**config.mk**
```make
export PLATFORM = asap7
export DESIGN_NAME = prince_cfb_ctrl
export DESIGN_NICKNAME = d
export VERILOG_FILES = /design/src/rtl/prince_cfb_ctrl.sv
export SDC_FILE = /design/constraint.sdc
export NUM_CORES = 1
export LEC_CHECK = 0
export ABC_AREA = 1
export ABC_CLOCK_PERIOD_IN_PS = 200
export BUFFER_PORTS_ARGS = -buffer_cell BUFx4_ASAP7_75t_R
export CAP_MARGIN = 10
export CORE_ASPECT_RATIO = 1.75
export CORE_UTILIZATION = 30
export CORNER = BC
export CTS_CLUSTER_SIZE = 25
export DETAILED_ROUTE_END_ITERATION = 6
export GPL_TIMING_DRIVEN = 0
export PLACE_DENSITY = 0.59
export SYNTH_ARGS = -nofsm -noshare
export SYNTH_HDL_FRONTEND = slang
export SYNTH_SLANG_ARGS = --single-unit
```
**constraint.sdc**
```tcl
# times in ps, capacitances in fF
create_clock -name clk -period 200 [get_ports clk]
set_input_delay 10 -clock clk [delete_from_list [all_inputs] [get_ports clk]]
set_output_delay 10 -clock clk [all_outputs]
set_load 2 [all_outputs]
```
**src/rtl/prince_cfb_ctrl.sv**
```systemverilog
// 16-bit CFB controller driving a PRINCE core over 64-bit words.
// Each word is split into four 16-bit segments handled in order 3,2,1,0.
// Every segment gets one core call; its keystream is XORed onto the segment.
// The feedback register chains across segments and across words.
`timescale 1ns/1ps

module prince_cfb_ctrl #(
  parameter logic CORE_ENC = 1'b0
) (
  input  logic        clk,
  input  logic        rst_n,
  input  logic        iv_load,
  input  logic [15:0] iv,
  input  logic        mode,
  input  logic        in_valid,
  output logic        in_ready,
  input  logic [63:0] in_data,
  output logic        out_valid,
  input  logic        out_ready,
  output logic [63:0] out_data,
  output logic        busy,
  output logic        core_start,
  output logic [1:0]  core_outer_idx,
  output logic [15:0] core_text,
  output logic        core_encrypt,
  input  logic        core_done,
  input  logic [15:0] core_result
);

  typedef enum logic [1:0] {
    ST_IDLE,
    ST_START,
    ST_WAIT,
    ST_OUT
  } state_t;

  state_t      state;
  logic [15:0] fb;        // CFB feedback value, persists across words
  logic [1:0]  seg;       // segment currently being processed
  logic [63:0] din_q;     // latched input word
  logic        mode_q;    // latched direction, 1 = decrypt
  logic [63:0] dout_q;    // result word, filled one segment at a time
  logic        start_q;
  logic        valid_q;
  logic        busy_q;

  logic [15:0] seg_in;
  logic [15:0] seg_res;
  logic [15:0] fb_next;

  // Current input segment, its CFB result, and the value that feeds back.
  // Encrypt chains on the ciphertext it produced; decrypt chains on the
  // ciphertext it received, so both directions share one keystream.
  always_comb begin
    seg_in  = din_q[{seg, 4'b0000} +: 16];
    seg_res = seg_in ^ core_result;
    fb_next = mode_q ? seg_in : seg_res;
  end

  // NOTE: in_ready is decoded combinationally because it must drop in the
  // same cycle iv_load rises; a registered copy would lag by one cycle.
  assign in_ready       = (state == ST_IDLE) && !iv_load;
  assign out_valid      = valid_q;
  assign out_data       = dout_q;
  assign busy           = busy_q;
  assign core_start     = start_q;
  // seg and fb only change on core_done, so they are stable START..done.
  assign core_outer_idx = seg;
  assign core_text      = fb;
  assign core_encrypt   = CORE_ENC;

  // Control FSM with its registered outputs and the datapath registers.
  // NOTE: all state here uses non-blocking assignments so every register
  // samples the pre-edge values, regardless of statement order.
  always_ff @(posedge clk or negedge rst_n) begin
    if (!rst_n) begin
      state   <= ST_IDLE;
      fb      <= '0;
      seg     <= 2'd3;
      din_q   <= '0;
      mode_q  <= 1'b0;
      dout_q  <= '0;
      start_q <= 1'b0;
      valid_q <= 1'b0;
      busy_q  <= 1'b0;
    end else begin
      case (state)
        ST_IDLE: begin
          if (iv_load) begin
            fb <= iv;
          end else if (in_valid) begin
            din_q   <= in_data;
            mode_q  <= mode;
            seg     <= 2'd3;
            state   <= ST_START;
            start_q <= 1'b1;
            busy_q  <= 1'b1;
          end
        end
        ST_START: begin
          start_q <= 1'b0;
          state   <= ST_WAIT;
        end
        ST_WAIT: begin
          if (core_done) begin
            dout_q[{seg, 4'b0000} +: 16] <= seg_res;
            fb <= fb_next;
            if (seg == 2'd0) begin
              state   <= ST_OUT;
              valid_q <= 1'b1;
            end else begin
              seg     <= seg - 2'd1;
              state   <= ST_START;
              start_q <= 1'b1;
            end
          end
        end
        ST_OUT: begin
          if (out_ready) begin
            state   <= ST_IDLE;
            valid_q <= 1'b0;
            busy_q  <= 1'b0;
          end
        end
        default: begin
          state   <= ST_IDLE;
          start_q <= 1'b0;
          valid_q <= 1'b0;
          busy_q  <= 1'b0;
        end
      endcase
    end
  end

endmodule

```
==> results.yml, run 1 <==
status:
  status: "complete, but fails checks"
  violations: "negative setup slack"
timing:
  fin_crit_ps: 201.4
  final.setup.worst_slack_ps: -1.427
  finalClockSkew_ps: 5.693
  relSlewSlack: 0.5659
  setup_viol: 11
  final_hold_viol_count: 0
  period_share: 1.007
  rsz0062_at_grt: "yes"
  finalMaxSlewViolations: 0
  max_freq_mhz: 4965
  tightestPinTransition_ps: 138.9
detailed_routing:
  wirelength_microns: 3830
  antenna_left: 0
  via_count: 10760
  drc_errors: 0
  drtPass1Iterations: 4
  via_per_inst: 5.755
  dr.first_iter.drc_count: 94
  wl_per_cell_microns: 2.049
floorplan:
  dieWidth_microns: 17.73
  fp.dieArea_sq_um: 523.2
  fp-row-count: 101
  die_y_microns: 29.52
  core-area_sq_um: 427.0
  ios: 190
  start_util: 0.3040
setup_path:
  crit_buf_inv: 4
  crit_type: "reg2reg"
  critPathRequiredTime_ps: 244
  worstPathMaxFanout: 10
  critPathTopFamily: "buffers and inverters"
  arrival_ps: 245
  crit_chain: "BUFx3 -> NAND2x1 -> NOR2x2 -> BUFx6f -> AND2x4 -> BUFx12f -> BUFx12f -> NOR2x1 -> AO21x1"
  path_common_cell: "BUFx12f"
  critPathSlowestCell: "DFFASRHQNx1"
  slowest_delay_ps: 44
  start_kind: "register"
  end_kind: "register"
place:
  dpl.cell_count: 1536
  placed_area_sq_um: 161.5
  gp_congestion: 0.5556
  pre_cts_slack_ps: -15.96
  io_buffers: 188
  dp_hpwl_microns: 2851
run:
  cap_viol_max_count: 0
cells_and_area:
  design_area_sq_um: 196.0
  fin_cells: 1869
  nets: 1757
  antennaDiodeCount: 0
  area_growth_pct: 50.99
  drive_above_1_share: 0.3965
clock_network:
  insertion_delay_ps: 61
  clk_path_buf_depth: 2
  cts_tree: "done"
  root_buffer: "BUFx8"
  cts_htree_levels: 4
  cts_buffers: 17
  cts.reportedPaths.clkPinSlew_ps: 11
  clock_sinks: 152
logic_synthesis:
  async_flop_share: 1.000
  mappedNetlistArea_sq_um: 129.8
  yosysSeqAreaShare: 0.4438
  yosysUniqueCellTypes: 30
  yosysMostFrequentCell: "NOR2x1"
  netlist_instances: 995
  ys.flop_type: "DFFASRHQNx1"
  yosysWarnings: 1
  ys_top_cells_by_area: "DFFASRHQNx1, NOR2x1, AO21x1"
  synth_area_leader_cell: "DFFASRHQNx1"
  avgSynthCellArea_sq_um: 0.1305
  synth_top_area_frac: 0.4438
  ys_seq_elements: 152
  synth_commonest_cells: "NOR2x1, INVx1, DFFASRHQNx1"
grt:
  grt_max_degree: 153
  grt_pass1_wl_microns: 5692
  grt_overflow: 0
  first_global_vias: 10240
  grt_use_total: 0.08833
hold_path:
  hold_path.class: "in2reg"
power:
  ir_drop_mv: 15.99
  p_per_area_nw_per_um2: 45260
  p_leak_uw: 0.1044
area by class of cell:
type	count	area (sq um)
inverter	189	8.544
tie	153	6.692
clock inverter	8	0.6998
timing repair buffer	489	42.43
multi-input combinational	596	60.19
fill	2192	231.0
sequential	152	57.62
tap	202	5.890
buffer	56	7.450
clock buffer	24	6.503
flip-flops by register name, summed over array words and instances (netlist names), 2 cells and up:
name and cells:
din_q 64, core_outer_idx 2, state 2, out_data 64, core_text 16
layer usage:
| layer | up-vias | wire length [microns] | track usage | part of all wire |
|---|---|---|---|---|
| M4 | 91 | 216 | 0.02139 | 0.056 |
| M2 | 5964 | 1419 | 0.1819 | 0.37 |
| M5 | 0 | 102 | 0.02158 | 0.027 |
| M7 | - | 0 | 0 | 0 |
| M1 | 4259 | - | - | - |
| M6 | 0 | 0 | 0 | 0 |
| M3 | 442 | 2091 | 0.2015 | 0.55 |
final timing paths:
| kind | from | end | slack, ps | depth (start not counted) |
|---|---|---|---|---|
| worst min-delay path | core_result[14] | core_text[14] | 2 | 7 |
| worst max-delay path | state[0] | din_q[59] | -1 | 9 |
| max in group asynchronous | rst_n | core_outer_idx[1] | 127 | 5 |
| worst max register to register | state[0] | din_q[59] | -1 | 9 |
| min in group asynchronous | rst_n | out_data[13] | 3 | 5 |
| worst min register to register | busy | busy | 38 | 1 |
cell usage in the layout, fill, tap and decap left out, types with 9 or more instances in the layout:
| master | n |
|---|---|
| BUFx4f | 9 |
| NAND2x2 | 17 |
| BUFx6f | 27 |
| AOI21x1 | 64 |
| AND3x1 | 37 |
| NOR2x2 | 22 |
| BUFx4 | 188 |
| AO21x2 | 10 |
| OA21x2 | 18 |
| BUFx16f | 18 |
| OAI21x1 | 68 |
| NAND2x1 | 39 |
| TIEHIx1 | 152 |
| BUFx3 | 33 |
| BUFx2 | 281 |
| DFFASRHQNx1 | 152 |
| NAND3x1 | 16 |
| NOR2x1 | 174 |
| AO21x1 | 122 |
| INVx1 | 179 |
kinds of logic after synthesis:
logic type	Yosys count	synth area share
AO/OA/AOI/OAI	284	0.2248
buffers and inverters	245	0.1089
flip-flops	152	0.4438
other	2	0.0006739
AND/OR/NAND/NOR	312	0.2217
stage by stage:
| stage | setup TNS (ps) | power (uW) | utilization | hold WS, ps |
|---|---|---|---|---|
| after floorplan | 0 | 5705 | - | -15.79 |
| after global placement | -911.9 | 6850 | 0.3782 | 30.31 |
| after detailed placement | -835.8 | 6878 | 0.3782 | 30.43 |
| after CTS | -173.3 | 8690 | 0.4483 | 0.1191 |
| after global routing | -221.7 | 9187 | 0.4590 | 0.5454 |
| final | -8.323 | 8871 | 0.4590 | 1.907 |
tightest hold or removal path, stage by stage:
cell and delay (ps):
BUFx2 10, BUFx4 17, INVx1 6, OAI21x1 6, NAND2x2 9, OAI21x1 10, AOI21x1 6
where the power goes:
| part | internal (uW) | switching, uW |
|---|---|---|
| clock network | 943 | 545 |
| registers | 2010 | 452 |
| logic | 2290 | 2630 |
| total | 5240 | 3630 |
repair_timing:
| action | CTS | global route |
|---|---|---|
| resized for setup | 59 | 55 |
| hold buffers | 262 | 5 |
| gates cloned | 3 | 4 |
| endpoints found under the setup margin | 131 | 142 |
| setup buffers | 13 | 12 |
| pin swaps | 11 | 30 |
| hold endpoints to repair | 148 | 38 |
Note: power is estimated with default switching activity, not from simulation.
==> run 2: changes to the inputs <==
--- a/config.mk
+++ b/config.mk
@@ -10,12 +10,14 @@
 export BUFFER_PORTS_ARGS = -buffer_cell BUFx4_ASAP7_75t_R
 export CAP_MARGIN = 10
 export CORE_ASPECT_RATIO = 1.75
-export CORE_UTILIZATION = 30
+export CORE_MARGIN = 3
+export CORE_UTILIZATION = 40
 export CORNER = BC
 export CTS_CLUSTER_SIZE = 25
 export DETAILED_ROUTE_END_ITERATION = 6
 export GPL_TIMING_DRIVEN = 0
-export PLACE_DENSITY = 0.59
+export HOLD_SLACK_MARGIN = 5.0
+export PLACE_DENSITY = 0.71
 export SYNTH_ARGS = -nofsm -noshare
 export SYNTH_HDL_FRONTEND = slang
 export SYNTH_SLANG_ARGS = --single-unit
==> run 2 against run 1 <==
Compared with the run above:
- the run now ends clean
- first-iteration DRC count rose by 15%
- combinational power up 2%
- register-to-register slack better by 4 ps
- routed wire length rose by 8.5%
- sequential cell count did not move
==> results.yml, run 2 (same netlist as run 1, synthesis figures left out) <==
clock_network:
  insertion_delay_ps: 61
  cts_tree: "done"
  cts.reportedPaths.clkPinSlew_ps: 10
  clock_sinks: 152
  cts_htree_levels: 4
  cts_buffers: 17
  clk_path_buf_depth: 2
  root_buffer: "BUFx8"
setup_path:
  crit_chain: "BUFx3 -> INVx4 -> NOR2x2 -> BUFx6f -> INVx4 -> OAI22x1 -> BUFx3 -> BUFx6f -> OA21x2 -> AOI21x1"
  end_kind: "register"
  start_kind: "register"
  critPathRequiredTime_ps: 242
  worstPathMaxFanout: 5
  crit_type: "reg2reg"
  slowest_delay_ps: 43
  arrival_ps: 240
  critPathSlowestCell: "DFFASRHQNx1"
grt:
  grt_use_total: 0.08399
  first_global_vias: 10630
  grt_max_degree: 153
  grt_pass1_wl_microns: 6077
  grt_overflow: 0
floorplan:
  core-area_sq_um: 318.4
  ios: 190
  dieWidth_microns: 19.62
  fp-row-count: 87
  start_util: 0.4077
  fp.dieArea_sq_um: 585.2
  die_y_microns: 29.83
hold_path:
  hold_path.class: "in2reg"
cells_and_area:
  nets: 1805
  area_growth_pct: 52.34
  layout_common_cells: "BUFx2, BUFx4, INVx1"
  drive_above_1_share: 0.4127
  design_area_sq_um: 197.8
  antennaDiodeCount: 0
  final_common_cell: "BUFx2"
detailed_routing:
  dr.first_iter.drc_count: 108
  drtPass1Iterations: 4
  wirelength_microns: 4154
  antenna_left: 0
  via_per_inst: 5.992
  via_count: 11310
  drc_errors: 0
  wl_per_cell_microns: 2.201
status:
  status: "finished clean"
timing:
  fin_crit_ps: 197.9
  finalMaxSlewViolations: 0
  finalClockSkew_ps: 6.227
  rsz0062_at_grt: "yes"
  max_freq_mhz: 5053
  tightestPinTransition_ps: 148.1
  fin_hold_ws_ps: 6.187
  final.setup.worst_slack_ps: 2.081
  setup_viol: 0
  final_hold_viol_count: 0
  relSlewSlack: 0.5373
  period_share: 0.9896
place:
  placed_area_sq_um: 160.7
  pre_cts_slack_ps: -12.56
  gp_congestion: 0.5652
  dp_hpwl_microns: 3015
  io_buffers: 188
power:
  p_leak_uw: 0.1055
  p_per_area_nw_per_um2: 44610
  finalPower_uw: 8822
  ir_drop_mv: 11.31
run:
  cap_viol_max_count: 0
run 2: cell type report:
type	count	area (sq um)
Buffer	56	7.188
Clock buffer	22	5.876
Clock inverter	8	0.5978
Fill cell	1623	120.6
Inverter	189	8.544
Multi-Input combinational cell	596	60.19
Sequential cell	152	57.62
Tap cell	174	5.074
Tie cell	153	6.692
Timing Repair Buffer	537	45.99
run 2: routing by layer:
metal,wire (microns),GRT usage,share of wire
M7,0,0,0
M6,0,0,0
M5,169,0.02853,0.041
M4,539,0.04178,0.13
M3,2143,0.1807,0.52
M2,1302,0.1568,0.31
run 2: report_power, final:
part	internal, uW	switching, uW
clock network	845	515
registers	2010	440
logic	2310	2700
total	5170	3650
run 2: per-stage QoR:
stage	cells	TNS [ps]	utilization
5_1_grt	1887	-24.17	0.6211
2_1_floorplan	1146	0	-
3_3_place_gp	1508	-670.6	0.5047
6_report	1887	0	0.6211
4_1_cts	1858	-26.87	0.6026
3_5_place_dp	1508	-616.7	0.5047
run 2: timing repair:
| item | 4_1_cts | 5_1_grt |
|---|---|---|
| hold buffers | 307 | 11 |
| setup buffers | 11 | 10 |
| endpoints found under the setup margin | 115 | 112 |
| cloned | 2 | 6 |
| pin swaps | 5 | 26 |
| endpoints found under the hold margin | 167 | 43 |
| gates resized for setup | 32 | 72 |
run 2: critical path: cells and delay by family (launching register included):
family	cells	cell delay, ps
compound gates	3	32
simple gates	1	12
buf+inv	6	88
flops	1	43
run 2: final timing paths:
check,from,end,slack (ps),cells after the start
min in group asynchronous,rst_n,core_outer_idx[0],13,6
worst max-delay path,state[0],core_text[5],2,10
worst max register to register,state[0],core_text[5],2,10
worst min register to register,busy,busy,39,1
worst min-delay path,core_result[6],out_data[38],6,6
max in group asynchronous,rst_n,core_outer_idx[1],81,7
==> run 3: changes to the inputs <==
--- a/config.mk
+++ b/config.mk
@@ -16,8 +16,9 @@
 export CTS_CLUSTER_SIZE = 25
 export DETAILED_ROUTE_END_ITERATION = 6
 export GPL_TIMING_DRIVEN = 0
-export HOLD_SLACK_MARGIN = 5.0
+export HOLD_SLACK_MARGIN = 10.0
 export PLACE_DENSITY = 0.71
+export SLEW_MARGIN = 20
 export SYNTH_ARGS = -nofsm -noshare
 export SYNTH_HDL_FRONTEND = slang
 export SYNTH_SLANG_ARGS = --single-unit
==> run 3 against run 2 <==
Compared with the run above:
- via count rose by 0.38%
- non-clock buffer count rose by 12
- cell count rose by 0.64%
- die area did not move
- sequential cell count did not move
- core utilization fell by 0.21 points
- clock skew fell by 1.3 ps
- critical endpoint is now core_text[4]
- largest power group unchanged
- critical path type unchanged
- routed wire length rose by 0.89%
- critical path depth did not move
- maximum frequency rose by 0.89%
- setup slack improved by 1.7 ps
- largest cell class unchanged
- global-route usage barely moved
==> results.yml, run 3 (same netlist as run 1, synthesis figures left out) <==
timing:
  max_freq_mhz: 5097
  setup_viol: 0
  relSlewSlack: 0.3785
  tightestPinTransition_ps: 198.9
  finalMaxSlewViolations: 0
  finalClockSkew_ps: 4.911
  final_hold_viol_count: 0
  period_share: 0.9809
  fin_crit_ps: 196.2
  rsz0062_at_grt: "yes"
  fin_hold_ws_ps: 12.85
status:
  status: "finished clean"
setup_path:
  crit_chain: "BUFx6f -> BUFx12f -> BUFx12f -> NOR2x2 -> INVx2 -> AOI21x1 -> OAI21x1 -> NAND2x2 -> OAI21x1 -> AOI21x1"
  r2r_end: "core_text[4]"
  slowest_delay_ps: 41
  start_kind: "register"
  end_kind: "register"
  r2r_setup_slack_ps: 4
  endpoint: "core_text[4]"
  critPathRequiredTime_ps: 244
  arrival_ps: 240
  worstPathMaxFanout: 6
  worst_r2r_path_depth: 10
  crit_type: "reg2reg"
  cp-startpoint: "core_outer_idx[0]"
  critPathSlowestCell: "DFFASRHQNx1"
  reg2reg_from: "core_outer_idx[0]"
grt:
  use_m4: 0.04442
  grt_overflow: 0
  first_global_vias: 10720
  top_usage_layer: "M3"
  grt_use_total: 0.08403
  use_m2: 0.1538
  grt_max_degree: 58
  gr-usage-m3: 0.1845
  grt_pass1_wl_microns: 6096
place:
  dp_hpwl_microns: 3074
  gp_congestion: 0.5652
  dpl.cell_count: 1510
  placed_area_sq_um: 161.3
  io_buffers: 188
cells_and_area:
  regArea_sq_um: 57.62
  area_growth_pct: 51.82
  multi_input_area_sq_um: 59.43
  fin_cells: 1899
  design_area_sq_um: 197.1
  antennaDiodeCount: 0
  final_core_util: 0.6190
  nFillCells: 1643
  final_common_cell: "BUFx2"
  drive_above_1_share: 0.4099
  layout_common_cells: "BUFx2, BUFx4, NOR2x1"
  nets: 1817
clock_network:
  cts_tree: "done"
  clock_sinks: 152
  insertion_delay_ps: 60
  cts.reportedPaths.clkPinSlew_ps: 10
  cts_buffers: 17
  root_buffer: "BUFx8"
  cts_htree_levels: 4
  clk_path_buf_depth: 2
hold_path:
  hold_path.class: "in2reg"
detailed_routing:
  via_per_inst: 5.976
  antenna_left: 0
  via_count: 11350
  wl_m4_microns: 571
  drc_errors: 0
  wirelength_microns: 4191
  drtPass1Iterations: 4
  wl_m2_microns: 1275
  wl_per_cell_microns: 2.207
  dr.first_iter.drc_count: 180
  wl_m3_microns: 2203
floorplan:
  ios: 190
  fp-row-count: 87
  die_y_microns: 29.83
  core-area_sq_um: 318.4
  fp.dieArea_sq_um: 585.2
  start_util: 0.4077
  dieWidth_microns: 19.62
power:
  ir_drop_mv: 11.65
  p_leak_uw: 0.1044
  p_per_area_nw_per_um2: 44350
  finalPower_uw: 8742
run:
  cap_viol_max_count: 0
-- run 3: timing repair --
item | in CTS | in global routing
gates resized for setup | 31 | 39
hold buffers | 313 | 13
cloned | 3 | 3
setup buffers | 15 | 12
hold endpoints to repair | 222 | 10
endpoints found under the setup margin | 109 | 114
pin swaps | 3 | 22
-- run 3: how the worst min path moves through the flow --
stage / startpoint / slack (ps) / to / cells past startpoint
floorplan: rst_n / -16 / core_outer_idx[0] / 0
detailed placement: rst_n / 27 / out_data[12] / 1
global route: in_data[41] / 12 / din_q[41] / 6
finish: in_data[44] / 13 / din_q[44] / 6
global placement: in_data[50] / 30 / din_q[50] / 2
CTS: in_data[62] / -10 / din_q[62] / 4
-- run 3: area by class of cell --
cell class              instances  area share
tie cells                     153     0.03395
inverters                     189     0.04328
plain buffers                  56     0.03314
flip-flops and latches        152      0.2924
well taps                     174     0.02574
clock buffers                  22     0.02981
multi-input cells             596      0.3015
repair buffers                549      0.2372
clock inverters                 8    0.003033
-- run 3: where the power goes --
group          internal [uW]  total, uW  switching, uW
clock                    845       1360            514
sequential              2010       2460            442
combinational           2260       4930           2670
total                   5120       8740           3630
-- run 3: routing by layer --
metal | part of all wire | up-vias
M6 | 0 | 0
M2 | 0.30 | 6157
M3 | 0.53 | 710
M7 | 0 | -
M4 | 0.14 | 103
M1 | - | 4377
M5 | 0.033 | 2
-- run 3: stage by stage --
stage | setup TNS [ps] | setup WS, ps
after floorplan | 0 | 9.948
after global placement | -670.6 | -13.35
after detailed placement | -653.6 | -13.62
after CTS | 0 | 0.3197
after global routing | -14.78 | -3.321
final | 0 | 3.821
-- run 3: critical path, delay by kind of cell (launching register included) --
kind | cells | cell delay (ps)
buf+inv | 4 | 54
compound gates | 4 | 45
simple gates | 2 | 28
flops | 1 | 41
